`src/rtl/multi_channel_clock_divider.sv`:
```
// Multi-channel programmable clock/tick divider.
// Each channel divides clk by its own divisor D. It produces a divided clock
// that is high for ceil(D/2) cycles and a one-cycle tick at each period start.
// A new divisor waits in a pending register and takes effect only at a period
// boundary. sync_restart restarts all enabled channels in phase.
//
// Ports:
//   clk          system clock, rising edge
//   rst          synchronous active-high reset
//   en           per-channel run enable
//   wr_en        divisor write strobe
//   wr_ch        channel index for the write (out-of-range indices are ignored)
//   wr_div       divisor value to write
//   sync_restart one-cycle strobe that restarts every enabled channel
//   clk_out      registered divided clock per channel
//   tick         registered one-cycle period-start pulse per channel
//   pend         registered flag: a written divisor is waiting to be applied
module multi_channel_clock_divider #(
    parameter int unsigned NUM_CH      = 4,
    parameter int unsigned DIV_W       = 16,
    parameter int unsigned DEFAULT_DIV = 4,
    localparam int unsigned CH_W       = (NUM_CH > 1) ? $clog2(NUM_CH) : 1
) (
    input  logic              clk,
    input  logic              rst,
    input  logic [NUM_CH-1:0] en,
    input  logic              wr_en,
    input  logic [CH_W-1:0]   wr_ch,
    input  logic [DIV_W-1:0]  wr_div,
    input  logic              sync_restart,
    output logic [NUM_CH-1:0] clk_out,
    output logic [NUM_CH-1:0] tick,
    output logic [NUM_CH-1:0] pend
);

    localparam logic [DIV_W-1:0] DEF_DIV = DIV_W'(DEFAULT_DIV);

    logic [DIV_W-1:0]  cnt_q  [NUM_CH];
    logic [DIV_W-1:0]  act_q  [NUM_CH];
    logic [DIV_W-1:0]  pdiv_q [NUM_CH];
    logic [NUM_CH-1:0] pend_q;
    logic [NUM_CH-1:0] prev_en_q;
    logic [NUM_CH-1:0] clk_q;
    logic [NUM_CH-1:0] tick_q;

    logic [DIV_W-1:0]  cnt_d  [NUM_CH];
    logic [DIV_W-1:0]  act_d  [NUM_CH];
    logic [DIV_W-1:0]  pdiv_d [NUM_CH];
    logic [NUM_CH-1:0] pend_d;
    logic [NUM_CH-1:0] clk_d;
    logic [NUM_CH-1:0] tick_d;

    logic [DIV_W-1:0]  d_sel   [NUM_CH];
    logic [DIV_W-1:0]  cnt_inc [NUM_CH];
    logic [DIV_W:0]    hi      [NUM_CH];
    logic              wr_hit;

    assign wr_hit = wr_en && (32'(wr_ch) < NUM_CH);

    // Next-state logic per channel
    always_comb begin
        for (int i = 0; i < NUM_CH; i++) begin
            // Divisor that governs a period starting at this edge
            d_sel[i]   = pend_q[i] ? pdiv_q[i] : act_q[i];
            cnt_inc[i] = cnt_q[i] + DIV_W'(1);
            hi[i]      = ({1'b0, act_q[i]} + (DIV_W + 1)'(1)) >> 1;

            cnt_d[i]  = cnt_q[i];
            act_d[i]  = act_q[i];
            pdiv_d[i] = pdiv_q[i];
            pend_d[i] = pend_q[i];
            clk_d[i]  = 1'b0;
            tick_d[i] = 1'b0;

            if (!en[i]) begin
                // Idle channel: park at phase 0, pending divisor lands at once
                cnt_d[i]  = '0;
                act_d[i]  = d_sel[i];
                pend_d[i] = 1'b0;
            end else if (!prev_en_q[i] || sync_restart || (act_q[i] == '0) ||
                         (cnt_q[i] >= act_q[i] - DIV_W'(1))) begin
                // Period boundary: enable edge, restart, stopped (D=0) or wrap.
                // The applied divisor already shapes this edge's outputs.
                cnt_d[i]  = '0;
                act_d[i]  = d_sel[i];
                pend_d[i] = 1'b0;
                tick_d[i] = (d_sel[i] != '0);
                clk_d[i]  = (d_sel[i] != '0);
            end else begin
                cnt_d[i] = cnt_inc[i];
                clk_d[i] = ({1'b0, cnt_inc[i]} < hi[i]);
            end

            // A write lands after any application, so it stays pending
            if (wr_hit && (wr_ch == CH_W'(i))) begin
                pdiv_d[i] = wr_div;
                pend_d[i] = 1'b1;
            end
        end
    end

    // State and output registers
    always_ff @(posedge clk) begin
        if (rst) begin
            for (int i = 0; i < NUM_CH; i++) begin
                cnt_q[i]  <= '0;
                act_q[i]  <= DEF_DIV;
                pdiv_q[i] <= DEF_DIV;
            end
            pend_q    <= '0;
            prev_en_q <= '0;
            clk_q     <= '0;
            tick_q    <= '0;
        end else begin
            for (int i = 0; i < NUM_CH; i++) begin
                cnt_q[i]  <= cnt_d[i];
                act_q[i]  <= act_d[i];
                pdiv_q[i] <= pdiv_d[i];
            end
            pend_q    <= pend_d;
            prev_en_q <= en;
            clk_q     <= clk_d;
            tick_q    <= tick_d;
        end
    end

    assign clk_out = clk_q;
    assign tick    = tick_q;
    assign pend    = pend_q;

endmodule
```
`config.mk`:
```
export PLATFORM = ihp-sg13g2
export DESIGN_NAME = multi_channel_clock_divider
export DESIGN_NICKNAME = d
export VERILOG_FILES = /design/src/rtl/multi_channel_clock_divider.sv
export SDC_FILE = /design/constraint.sdc
export NUM_CORES = 1
export LEC_CHECK = 0
export BUFFER_PORTS_ARGS = -buffer_cell sg13g2_buf_2
export CORE_MARGIN = 20
export CORE_UTILIZATION = 25
export CTS_CLUSTER_SIZE = 8
export DETAILED_ROUTE_END_ITERATION = 6
export PLACE_DENSITY = 0.46
export RECOVER_POWER = 25
export SLEW_MARGIN = 25
export SYNTH_ARGS = -nofsm -noshare
export SYNTH_HDL_FRONTEND = slang
export SYNTH_SLANG_ARGS = --single-unit
```
`constraint.sdc`:
```
create_clock -name clk -period 5.47 [get_ports clk]
set_clock_uncertainty 0.1 [all_clocks]
set_input_delay 0.2735 -clock clk [delete_from_list [all_inputs] [get_ports clk]]
set_output_delay 0.2735 -clock clk [all_outputs]
set_load 0.005 [all_outputs]
```
==> results of run 1 <==
## placed cells by master, fill, tap and decap left out
cell type / n
sg13g2_nand2_1: 242
sg13g2_a21oi_1: 215
sg13g2_dfrbpq_1: 208
sg13g2_tiehi: 208
sg13g2_nor2_1: 190
sg13g2_o21ai_1: 181
sg13g2_buf_1: 170
sg13g2_nor2b_1: 96
sg13g2_inv_1: 94
sg13g2_xnor2_1: 77
sg13g2_nand3_1: 63
sg13g2_nor3_1: 62
sg13g2_mux2_1: 60
sg13g2_nand2b_1: 56
sg13g2_a22oi_1: 53
sg13g2_a21o_1: 51
sg13g2_nor4_1: 45
sg13g2_nand4_1: 40
sg13g2_a221oi_1: 37
sg13g2_and2_1: 33
sg13g2_buf_16: 33
sg13g2_and3_1: 26
sg13g2_or2_1: 24
sg13g2_buf_2: 23
sg13g2_xor2_1: 20
sg13g2_and4_1: 19
sg13g2_nand3b_1: 13
sg13g2_or4_1: 10
sg13g2_or3_1: 9
sg13g2_nor4_2: 6
sg13g2_nor3_2: 5
sg13g2_nand2_2: 4
sg13g2_a21oi_2: 4
sg13g2_nor2_2: 2
sg13g2_inv_2: 1
## final timing paths
| check | start | to | slack (ns) | depth (start not counted) |
|---|---|---|---|---|
| setup / recovery | act_q[0][6]$_SDFFE_PP0P_ | act_q[0][3]$_SDFFE_PP0P_ | 2.52 | 13 |
| setup reg to reg | act_q[0][6]$_SDFFE_PP0P_ | act_q[0][3]$_SDFFE_PP0P_ | 2.52 | 13 |
| hold reg to reg | cnt_q[2][0]$_SDFF_PP0_ | cnt_q[2][0]$_SDFF_PP0_ | 0.17 | 1 |
| hold / removal | en[0] | prev_en_q[0]$_SDFF_PP0_ | 0.13 | 3 |
## registers in the layout, summed over array words and instances, names as in the netlist
signal,count
act_q,64
clk_out,4
cnt_q,64
pdiv_q,64
pend,4
prev_en_q,4
tick,4
## power groups by stage
stage	combinational, W	clock [W]	sequential, W
after detailed placement	0.000118	0	0.00211
after global placement	0.000117	0	0.00211
after floorplan	0.0000836	0	0.00210
after global routing	0.000134	0.00145	0.00209
after CTS	0.000118	0.00140	0.00209
final	0.000116	0.00137	0.00209
## worst max-delay path: cells and delay by family, from the launching register on
kind / cells / cell delay (ns)
AND/OR/NAND/NOR: 7 / 1.22
flip-flops: 1 / 0.23
AO/OA/AOI/OAI: 3 / 0.58
multiplexers: 1 / 0.21
buffers and inverters: 2 / 0.49
## cell usage after synthesis, drive strengths merged
master / number
a221oi: 37
nor2b: 96
nand3: 63
tiehi: 1
and4: 19
a21o: 51
a21oi: 219
xnor2: 77
nor2: 192
xor2: 20
buf: 282
nand3b: 13
nand2: 246
and3: 26
o21ai: 181
or2: 24
nor4: 51
inv: 95
nor3: 67
and2: 33
or3: 9
nand4: 40
nand2b: 56
a22oi: 53
or4: 10
mux2: 60
dfrbpq: 208
## cell families (layout without fill, tap and decap cells)
family / count (synthesis) / in the layout
and+or+nand+nor: 945 / 945
buffers and inverters: 377 / 321
AOI/OAI and AO/OA: 541 / 541
DFF: 208 / 208
xor gates and xnor gates: 97 / 97
other: 1 / 208
muxes: 60 / 60
## layer usage
layer,part of all wire,wire (um)
Metal2,0.51,31400
Metal3,0.47,29300
Metal4,0.017,1060
Metal5,0,0
## cell type report
class	instances	area share
Timing Repair Buffer	193	0.0458
Inverter	95	0.0165
Clock buffer	33	0.0476
Multi-Input combinational cell	1643	0.518
Sequential cell	208	0.324
Tie cell	208	0.0480
## stage by stage
| step | utilization | total power (W) |
|---|---|---|
| after CTS | 0.268 | 0.00361 |
| after global routing | 0.268 | 0.00368 |
| after global placement | 0.255 | 0.00223 |
| after floorplan | - | 0.00219 |
| after detailed placement | 0.255 | 0.00223 |
| final | 0.268 | 0.00358 |
==> results.sh, run 1 <==
export IMPL_run_status="finished clean"
export IMPL_detailroute_via_count=14700
export IMPL_dpl_hpwl_um=48800
export IMPL_area_of_the_core_sq_um=117000
export IMPL_rsz0062_at_grt="false"
export IMPL_globalRoute_totalOverflow=0
export IMPL_power_leakage_nw=5450
export IMPL_cts_setup_buffers=0
export IMPL_postSynthAreaPerCell_sq_um=13.4
export IMPL_critical_path_class="reg2reg"
export IMPL_grt_antenna_before_repair=0
export IMPL_wl_um=61800
export IMPL_mux_contribution_to_synthesized_area=0.0365
export IMPL_grt_busiest_layer="Metal2"
export IMPL_placed_cell_area_sq_um=30000
export IMPL_numCtsBuffers=31
export IMPL_post_synth_and_or_nand_nor_area_fraction=0.282
export IMPL_clock_sink_count=208
export IMPL_yosys_area_share_xor_xnor=0.0472
export IMPL_average_wire_length_per_cell_after_detail_routing_um=26.0
export IMPL_netlist_area_sq_um=29800
export IMPL_num_antenna_cells=0
export IMPL_footprint_of_the_multi_input_gates_sq_um=16300
export IMPL_p_sw_frac=0.161
export IMPL_vdd_ir_drop_worst_mv=1.73
export IMPL_post_synth_main_area_contributors="sg13g2_dfrbpq_1, sg13g2_a21oi_1, sg13g2_nand2_1"
export IMPL_numPlacedInstances=2347
export IMPL_finalCritPeriodShare=0.539
export IMPL_ctsLongestPathBuffers=3
export IMPL_number_of_max_slew_violations_in_the_final_report=0
export IMPL_die_h_um=385
export IMPL_initial_core_util=0.254
export IMPL_ant_nets=0
export IMPL_critPathArrivalTime_ns=2.99
export IMPL_number_of_nets_in_the_layout=2406
export IMPL_post_cts_resized_instances=0
export IMPL_fin_tns_setup_ns=0
export IMPL_crit_required_ns=5.52
export IMPL_power_share_sequential=0.585
export IMPL_use_metal2=0.125
export IMPL_clk_root_buffer_cell="sg13g2_buf_16"
export IMPL_synth_ff_latch_count=208
export IMPL_endpoint_type_of_the_worst_setup_path="flop"
export IMPL_critical_path_max_fanout=8
export IMPL_share_of_the_synthesized_area_in_compound_gates_ao_oa_aoi_oai=0.181
export IMPL_synth_seq_area_share=0.342
export IMPL_critical_path_top_delay_cell="sg13g2_nor4_1"
export IMPL_netlist_area_leader_share=0.342
export IMPL_final_seq_area_sq_um=10200
export IMPL_die_outline_area_sq_um=149000
export IMPL_critPathLaunchType="flop"
export IMPL_viasPerCell=6.17
export IMPL_pin_count=38
export IMPL_cts_hold_repair_buffers=0
export IMPL_hold_worst_slack_ns=0.129
export IMPL_maxClockFrequency_ghz=0.339
export IMPL_first_global_vias=15000
export IMPL_yosys_cell_types_count=37
export IMPL_final_period_minus_worst_setup_slack_ns=2.95
export IMPL_critical_path_max_stage_delay_ns=0.44
export IMPL_fanout_violations=0
export IMPL_crit_chain="nor4_1 > and4_1 > a221oi_1 > and2_1 > a221oi_1 > nand4_1 > nand4_1 > nand2_2 > o21ai_1 > buf_1 > buf_1 > mux2_1 > nor2b_1"
export IMPL_p_comb_frac=0.033
export IMPL_final_routed_drc_violation_total=0
export IMPL_io_buffer_count=37
export IMPL_grt_util_metal3=0.0916
export IMPL_final_fill_count=8186
export IMPL_global_placement_routability_congestion=0.480
export IMPL_library_cell_with_the_largest_summed_area_after_synthesis="sg13g2_dfrbpq_1"
export IMPL_pin_count_of_the_biggest_net_entering_global_routing=9
export IMPL_drive_above_1_share=0.0328
export IMPL_cap_violations=0
export IMPL_clock_insertion_delay_at_the_later_pin_of_the_skew_report_ns=0.26
export IMPL_fin_ws_ns=2.52
export IMPL_first_pass_iters=4
export IMPL_yosysWarnings=1
export IMPL_taps=0
export IMPL_power_density_cell_area_nw_per_um2=114
export IMPL_intPower_w=0.00300
export IMPL_finalNonFillerCells=2380
export IMPL_cts_tree="done"
export IMPL_hold_path_class="in2reg"
export IMPL_net_switching_power_w=0.000576
export IMPL_clk_pin_slew_ns=0.03
export IMPL_synthToLayoutAreaGrowth_pct=5.51
export IMPL_global_route_usage_metal4=0.000283
export IMPL_grt_pass1_wl_um=97900
export IMPL_dp_worst_setup_slack_ns=2.51
export IMPL_drtIter0Drc=627
export IMPL_setup_viol=0
export IMPL_globalRouteTotalUtil=0.0535
export IMPL_slew_headroom=0.765
export IMPL_worst_slew_pin_transition_ns=0.590
export IMPL_post_synth_inst_count=2229
export IMPL_final_hold_violation_count=0
export IMPL_standard_cell_rows=90
export IMPL_ctsHtreeMaxLevel=2
export IMPL_fin_area_sq_um=31500
export IMPL_clockPowerShare=0.382
export IMPL_die_w_um=385
export IMPL_synth_comb_area_leader="simple AND/OR/NAND/NOR gates"
No activity file was read; power rests on OpenSTA's default activity.
==> run 2, diff against run 1 <==
--- a/config.mk
+++ b/config.mk
@@ -5,12 +5,13 @@
 export SDC_FILE = /design/constraint.sdc
 export NUM_CORES = 1
 export LEC_CHECK = 0
+export ABC_AREA = 1
 export BUFFER_PORTS_ARGS = -buffer_cell sg13g2_buf_2
 export CORE_MARGIN = 20
 export CORE_UTILIZATION = 25
 export CTS_CLUSTER_SIZE = 8
 export DETAILED_ROUTE_END_ITERATION = 6
-export PLACE_DENSITY = 0.46
+export PLACE_DENSITY = 0.48
 export RECOVER_POWER = 25
 export SLEW_MARGIN = 25
 export SYNTH_ARGS = -nofsm -noshare
==> constraint.sdc (replaced) <==
create_clock -name clk -period 2.45 [get_ports clk]
set_clock_uncertainty 0.1 [all_clocks]
set_input_delay 0.1225 -clock clk [delete_from_list [all_inputs] [get_ports clk]]
set_output_delay 0.1225 -clock clk [all_outputs]
set_load 0.005 [all_outputs]
==> run 2 against run 1 <==
Effect of this change: global-route usage down 0.29 points; flip-flop and latch count unchanged; critical path depth up 8; cell count down 2.5%; clock power up 120%; count of clock-buffer cells in the layout unchanged; first-iteration DRC count down 34%; core utilization up 2.0 points; design area down 6.9%; via count down 14%; highest routed layer unchanged.
==> results.sh, run 2 <==
export IMPL_number_of_max_slew_violations_in_the_final_report=0
export IMPL_library_cell_with_the_largest_summed_area_after_synthesis="sg13g2_dfrbpq_1"
export IMPL_finalCritPeriodShare=0.936
export IMPL_finalNonFillerCells=2320
export IMPL_grt_pass1_wl_um=80500
export IMPL_synth_seq_area_share=0.396
export IMPL_route_layer_metal2_wl_um=25900
export IMPL_net_switching_power_w=0.00162
export IMPL_global_placement_routability_congestion=0.495
export IMPL_num_antenna_cells=0
export IMPL_yosys_cell_types_count=32
export IMPL_p_comb_frac=0.090
export IMPL_netlist_area_leader_share=0.396
export IMPL_timing_rr_start="act_q[2][1]$_SDFFE_PP0P_"
export IMPL_synth_main_ff_cell="sg13g2_dfrbpq_1"
export IMPL_detailroute_via_count=12600
export IMPL_taps=0
export IMPL_drive_above_1_share=0.0892
export IMPL_clock_sink_count=208
export IMPL_number_of_nets_in_the_layout=2346
export IMPL_cts_tree="done"
export IMPL_run_status="finished clean"
export IMPL_die_w_um=361
export IMPL_pin_count=38
export IMPL_cap_violations=0
export IMPL_synth_comb_area_leader="simple AND/OR/NAND/NOR gates"
export IMPL_critical_path_max_fanout=4
export IMPL_mostFrequentLayoutCell="sg13g2_nand2_1"
export IMPL_worst_slew_pin_transition_ns=0.476
export IMPL_crit_path_start="act_q[2][1]$_SDFFE_PP0P_"
export IMPL_crit_required_ns=2.49
export IMPL_ff2ff_setup_slack_ns=0.16
export IMPL_hold_start="wr_ch[1]"
export IMPL_clockPowerShare=0.352
export IMPL_critPathLaunchType="flop"
export IMPL_reg2reg_depth=21
export IMPL_first_pass_iters=5
export IMPL_hold_worst_slack_ns=0.0312
export IMPL_clk_pin_slew_ns=0.03
export IMPL_power_density_cell_area_nw_per_um2=295
export IMPL_yosysWarnings=1
export IMPL_most_used_cells_in_the_layout_excluding_fill_and_tap_cells="sg13g2_nand2_1, sg13g2_tiehi, sg13g2_dfrbpq_1, sg13g2_nor2_1, sg13g2_inv_1"
export IMPL_synthToLayoutAreaGrowth_pct=13.8
export IMPL_globalRoute_totalOverflow=0
export IMPL_clock_insertion_delay_at_the_later_pin_of_the_skew_report_ns=0.26
export IMPL_grt_antenna_before_repair=0
export IMPL_final_fill_count=7078
export IMPL_numPlacedInstances=2239
export IMPL_worst_hold_path_endpoint="pend[0]$_SDFFE_PP0P_"
export IMPL_die_outline_area_sq_um=130000
export IMPL_post_synth_top_count_cell="sg13g2_nand2_1"
export IMPL_p_sw_frac=0.188
export IMPL_synthTopCellsByCount="sg13g2_nand2_1, sg13g2_dfrbpq_1, sg13g2_nor2_1"
export IMPL_average_wire_length_per_cell_after_detail_routing_um=22.0
export IMPL_top_regs="act_q x64, cnt_q x64, pdiv_q x64"
export IMPL_setup_viol=0
export IMPL_synth_ff_latch_count=208
export IMPL_hold_path_class="in2reg"
export IMPL_metal4WireLength_um=561
export IMPL_die_h_um=361
export IMPL_wl_um=51100
export IMPL_vdd_ir_drop_worst_mv=5.22
export IMPL_slew_headroom=0.810
export IMPL_standard_cell_rows=84
export IMPL_post_synth_and_or_nand_nor_area_fraction=0.331
export IMPL_drtIter0Drc=413
export IMPL_metal3_wl_um=24700
export IMPL_ctsHtreeMaxLevel=2
export IMPL_post_synth_inst_count=1998
export IMPL_mux_contribution_to_synthesized_area=0
export IMPL_pin_count_of_the_biggest_net_entering_global_routing=9
export IMPL_netlist_area_sq_um=25700
export IMPL_rsz0062_at_grt="true"
export IMPL_fanout_violations=0
export IMPL_intPower_w=0.00700
export IMPL_final_routed_drc_violation_total=0
export IMPL_critical_path_class="reg2reg"
export IMPL_power_leakage_nw=4620
export IMPL_r2r_end="clk_out[2]$_SDFF_PP0_"
export IMPL_post_synth_main_area_contributors="sg13g2_dfrbpq_1, sg13g2_nand2_1, sg13g2_nor2_1"
export IMPL_ant_nets=0
export IMPL_whs_path_depth=4
export IMPL_final_hold_violation_count=0
export IMPL_globalRouteTotalUtil=0.0506
export IMPL_dpl_hpwl_um=41200
export IMPL_io_buffer_count=37
export IMPL_viasPerCell=5.42
export IMPL_power_share_sequential=0.558
export IMPL_ctsLongestPathBuffers=3
export IMPL_maxClockFrequency_ghz=0.436
export IMPL_first_global_vias=13100
export IMPL_area_of_the_core_sq_um=102000
export IMPL_yosys_area_share_xor_xnor=0.0558
export IMPL_endpoint_type_of_the_worst_setup_path="flop"
export IMPL_numCtsBuffers=31
export IMPL_critPathArrivalTime_ns=2.33
export IMPL_share_of_the_synthesized_area_in_compound_gates_ao_oa_aoi_oai=0.111
export IMPL_initial_core_util=0.253
export IMPL_postSynthAreaPerCell_sq_um=12.9
export IMPL_final_period_minus_worst_setup_slack_ns=2.29
export IMPL_clk_root_buffer_cell="sg13g2_buf_16"
-- run 2: cell count changes in the layout (fill, tap and decap cells not counted), moves of 52 or more --
cell and delta:
sg13g2_a21oi_1 -79, sg13g2_nand4_1 +52, sg13g2_nor3_1 -55, sg13g2_mux2_1 -60, sg13g2_inv_1 +93, sg13g2_nand2_1 +174
-- run 2: logic make-up after synthesis --
| group | count (synthesis) |
|---|---|
| and+or+nand+nor | 1019 |
| buffers and inverters | 359 |
| AOI/OAI and AO/OA | 312 |
| DFF | 208 |
| xor gates and xnor gates | 99 |
| other | 1 |
-- run 2: what timing repair did --
| item | in CTS | in global routing |
|---|---|---|
| hold buffers | 8 | 0 |
| setup buffers | 0 | 40 |
| resized for setup | 0 | 51 |
| hold endpoints to repair | 8 | 0 |
| setup endpoints to repair | 0 | 85 |
-- run 2: cell type report --
cell class	instances	area [sq um]	area share
tie cells	208	1510	0.0515
multi-input cells	1430	12900	0.441
flip-flops and latches	208	10200	0.348
clock buffers	33	1500	0.0511
repair buffers	242	2030	0.0692
inverters	199	1130	0.0386
-- run 2: worst max-delay path by stage --
stage	endpoint	slack, ns
floorplan	act_q[0][4]$_SDFFE_PP0P_	0.27
global placement	act_q[3][11]$_SDFFE_PP0P_	0.16
detailed placement	cnt_q[3][1]$_SDFF_PP0_	0.09
CTS	act_q[2][11]$_SDFFE_PP0P_	0.07
global route	act_q[2][12]$_SDFFE_PP0P_	-0.08
finish	clk_out[2]$_SDFF_PP0_	0.16
-- run 2: power groups by stage --
stage,sequential [W],clock (W),combinational (W)
6_report,0.00481,0.00304,0.000775
3_5_place_dp,0.00485,0,0.000744
4_1_cts,0.00481,0.00312,0.000756
5_1_grt,0.00482,0.00325,0.000886
2_1_floorplan,0.00480,0,0.000606
3_3_place_gp,0.00485,0,0.000740
-- run 2: layer usage --
metal | share of wire | global-route usage | vias up
Metal1 | - | - | 6988
Metal2 | 0.51 | 0.112 | 5471
Metal3 | 0.48 | 0.0914 | 104
Metal4 | 0.011 | 0.000162 | 0
Metal5 | 0 | 0 | -
-- run 2: per-stage QoR --
stage / area [sq um] / setup TNS (ns) / setup WS (ns) / util / total power [W]
finish: 29300 / 0 / 0.157 / 0.288 / 0.00863
global route: 29300 / -1.48 / -0.0775 / 0.288 / 0.00896
CTS: 28800 / 0 / 0.0742 / 0.283 / 0.00869
detailed placement: 27200 / 0 / 0.0943 / 0.267 / 0.00560
global placement: 27200 / 0 / 0.160 / 0.267 / 0.00559
floorplan: 27200 / 0 / 0.270 / - / 0.00541
-- run 2: worst max-delay path, cell delays in order, from the launching register on --
cell and delay [ns]:
sg13g2_dfrbpq_2 0.20, sg13g2_nor2_2 0.07, sg13g2_nand4_1 0.17, sg13g2_nor3_2 0.15, sg13g2_nand4_1 0.11, sg13g2_buf_2 0.11, sg13g2_nor3_2 0.11, sg13g2_nand3_1 0.15
sg13g2_inv_2 0.06, sg13g2_nand2_2 0.07, sg13g2_nand2_2 0.06, sg13g2_nand3_1 0.12, sg13g2_buf_1 0.10, sg13g2_nand2b_1 0.05, sg13g2_nor2_2 0.04, sg13g2_nand2_2 0.05
sg13g2_buf_1 0.09, sg13g2_nand2_2 0.06, sg13g2_nor2_2 0.10, sg13g2_buf_2 0.12, sg13g2_nand2_2 0.06, sg13g2_nand2_1 0.03
==> run 3, diff against run 2 <==
--- a/config.mk
+++ b/config.mk
@@ -6,7 +6,7 @@
 export NUM_CORES = 1
 export LEC_CHECK = 0
 export ABC_AREA = 1
-export BUFFER_PORTS_ARGS = -buffer_cell sg13g2_buf_2
+export BUFFER_PORTS_ARGS = -buffer_cell sg13g2_buf_1
 export CORE_MARGIN = 20
 export CORE_UTILIZATION = 25
 export CTS_CLUSTER_SIZE = 8
==> run 3 against run 2 <==
Effect of this change: setup slack better by 0.081 ns; non-clock buffer count unchanged; power up 0.38%; die area unchanged; critical path depth unchanged; highest routed layer unchanged; design area down 0.43%; critical endpoint is now act_q[3][1]$_SDFFE_PP0P_.
==> results.sh, run 3 (synthesized netlist as in run 2, its figures left out) <==
export IMPL_number_of_nets_in_the_layout=2347
export IMPL_clock_sink_count=208
export IMPL_crit_path_start="act_q[3][1]$_SDFFE_PP0P_"
export IMPL_critical_path_max_stage_delay_ns=0.19
export IMPL_dpl_hpwl_um=41000
export IMPL_grt_antenna_before_repair=0
export IMPL_number_of_max_slew_violations_in_the_final_report=0
export IMPL_cts_tree="done"
export IMPL_pin_count_of_the_biggest_net_entering_global_routing=9
export IMPL_standard_cell_rows=84
export IMPL_clk_root_buffer_cell="sg13g2_buf_16"
export IMPL_clk_pin_slew_ns=0.02
export IMPL_die_outline_area_sq_um=130000
export IMPL_grt_pass1_wl_um=79800
export IMPL_power_density_cell_area_nw_per_um2=297
export IMPL_first_global_vias=13000
export IMPL_final_period_minus_worst_setup_slack_ns=2.21
export IMPL_most_used_cells_in_the_layout_excluding_fill_and_tap_cells="sg13g2_nand2_1, sg13g2_buf_1, sg13g2_tiehi, sg13g2_dfrbpq_1, sg13g2_nor2_1"
export IMPL_fanout_violations=0
export IMPL_hold_worst_slack_ns=0.0336
export IMPL_initial_core_util=0.253
export IMPL_global_placement_routability_congestion=0.495
export IMPL_cap_violations=0
export IMPL_numCtsBuffers=32
export IMPL_taps=0
export IMPL_path_delay_family="simple AND/OR/NAND/NOR gates"
export IMPL_io_buffer_count=37
export IMPL_finalCritPeriodShare=0.903
export IMPL_critPathArrivalTime_ns=2.24
export IMPL_vdd_ir_drop_worst_mv=4.16
export IMPL_area_of_the_core_sq_um=102000
export IMPL_crit_chain="nor2_2 > nand4_1 > buf_2 > nor3_2 > nand3_1 > nor2_2 > buf_1 > xnor2_1 > a21oi_1 > nand2_1 > nand2_1 > nand2_1 > nand2_1 > nand2_1 > nand2_1 > nand2_1 > buf_8 > nand3_1 > buf_2 > nand2_1 > nor2b_1"
export IMPL_final_hold_violation_count=0
export IMPL_globalRoute_totalOverflow=0
export IMPL_num_antenna_cells=0
export IMPL_critPathLaunchType="flop"
export IMPL_fin_area_sq_um=29200
export IMPL_drtIter0Drc=408
export IMPL_power_leakage_nw=4620
export IMPL_placed_cell_area_sq_um=27200
export IMPL_hold_start="en[3]"
export IMPL_metal4WireLength_um=696
export IMPL_critical_path_top_cell_by_count="sg13g2_nand2_1"
export IMPL_first_pass_iters=4
export IMPL_setup_viol=0
export IMPL_pin_count=38
export IMPL_wl_um=50300
export IMPL_clock_insertion_delay_at_the_later_pin_of_the_skew_report_ns=0.26
export IMPL_drive_above_1_share=0.0697
export IMPL_run_status="finished clean"
export IMPL_ctsLongestPathBuffers=3
export IMPL_endpoint_type_of_the_worst_setup_path="flop"
export IMPL_ctsHtreeMaxLevel=2
export IMPL_metal3_wl_um=24100
export IMPL_maxClockFrequency_ghz=0.452
export IMPL_critical_path_class="reg2reg"
export IMPL_average_wire_length_per_cell_after_detail_routing_um=21.7
export IMPL_ant_nets=0
export IMPL_slew_headroom=0.785
export IMPL_fin_tns_setup_ns=0
export IMPL_final_routed_drc_violation_total=0
export IMPL_critical_path_max_fanout=8
export IMPL_die_h_um=361
export IMPL_mostFrequentLayoutCell="sg13g2_nand2_1"
export IMPL_synthToLayoutAreaGrowth_pct=13.3
export IMPL_top_regs="act_q x64, cnt_q x64, pdiv_q x64"
export IMPL_critical_path_top_delay_cell="sg13g2_dfrbpq_1"
export IMPL_fin_util=0.286
export IMPL_detailroute_via_count=12500
export IMPL_critical_path_n_buffers_inverters=4
export IMPL_globalRouteTotalUtil=0.0501
export IMPL_viasPerCell=5.40
export IMPL_crit_required_ns=2.48
export IMPL_timing_rr_start="act_q[3][1]$_SDFFE_PP0P_"
export IMPL_worst_slew_pin_transition_ns=0.540
export IMPL_hold_path_class="in2reg"
export IMPL_die_w_um=361
export IMPL_route_layer_metal2_wl_um=25500
export IMPL_total_power_w=0.00866
## run 3: changes by cell type in the layout (fill, tap and decap cells not counted), moves of 3 or more
cell / previous run / this run
sg13g2_dlygate4sd3_1: 8 / 3
sg13g2_nor2b_2: 19 / 12
sg13g2_nor2b_1: 62 / 69
sg13g2_inv_1: 187 / 190
sg13g2_nand2_1: 416 / 431
sg13g2_buf_1: 181 / 211
sg13g2_nand2_2: 41 / 26
sg13g2_nor2_2: 36 / 40
sg13g2_nor2_1: 196 / 192
sg13g2_buf_2: 41 / 18
## run 3: per-stage QoR
stage / setup WS (ns) / std cells
floorplan: 0.270 / 2205
global placement: 0.138 / 2247
detailed placement: 0.0804 / 2247
CTS: 0.0636 / 2286
global route: -0.0318 / 2323
finish: 0.238 / 2323
## run 3: layout make-up
| type | instances | area [sq um] |
|---|---|---|
| repair buffers | 242 | 1920 |
| clock buffers | 34 | 1540 |
| flip-flops and latches | 208 | 10200 |
| inverters | 199 | 1130 |
| clock inverters | 2 | 10.9 |
| multi-input cells | 1430 | 12900 |
| tie cells | 208 | 1510 |
| fillers | 7077 | 72600 |
## run 3: worst paths after layout
path                               to  cells after the start  slack [ns]
max          act_q[3][1]$_SDFFE_PP0P_                     21        0.24
min           prev_en_q[3]$_SDFF_PP0_                      2        0.03
max reg2reg  act_q[3][1]$_SDFFE_PP0P_                     21        0.24
min reg2reg    cnt_q[1][0]$_SDFF_PP0_                      1        0.18
## run 3: metal layers
metal,track usage,vias to the layer above,part of all wire
Metal4,0,0,0.014
Metal2,0.112,5399,0.51
Metal5,0,-,0
Metal1,-,6996,-
Metal3,0.0899,145,0.48
## run 3: power by group
group / total, W / internal [W] / switching [W]
clock: 0.00309 / 0.00202 / 0.00107
combinational: 0.000757 / 0.000286 / 0.000471
sequential: 0.00481 / 0.00474 / 0.0000701
total: 0.00866 / 0.00705 / 0.00161
## run 3: worst register-to-register path: stages, from the launching register on
cell and delay, ns:
sg13g2_dfrbpq_1 0.19, sg13g2_nor2_2 0.10, sg13g2_nand4_1 0.13, sg13g2_buf_2 0.11
sg13g2_nor3_2 0.07, sg13g2_nand3_1 0.13, sg13g2_nor2_2 0.12, sg13g2_buf_1 0.10
sg13g2_xnor2_1 0.10, sg13g2_a21oi_1 0.09, sg13g2_nand2_1 0.05, sg13g2_nand2_1 0.05
sg13g2_nand2_1 0.04, sg13g2_nand2_1 0.05, sg13g2_nand2_1 0.04, sg13g2_nand2_1 0.05
sg13g2_nand2_1 0.07, sg13g2_buf_8 0.09, sg13g2_nand3_1 0.11, sg13g2_buf_2 0.15
sg13g2_nand2_1 0.05, sg13g2_nor2b_1 0.11
## run 3: repair_timing
action / CTS / global route
setup endpoints to repair: 0 / 79
hold buffers: 3 / 0
hold endpoints to repair: 3 / 0
setup buffers: 0 / 38
resized for setup: 0 / 25
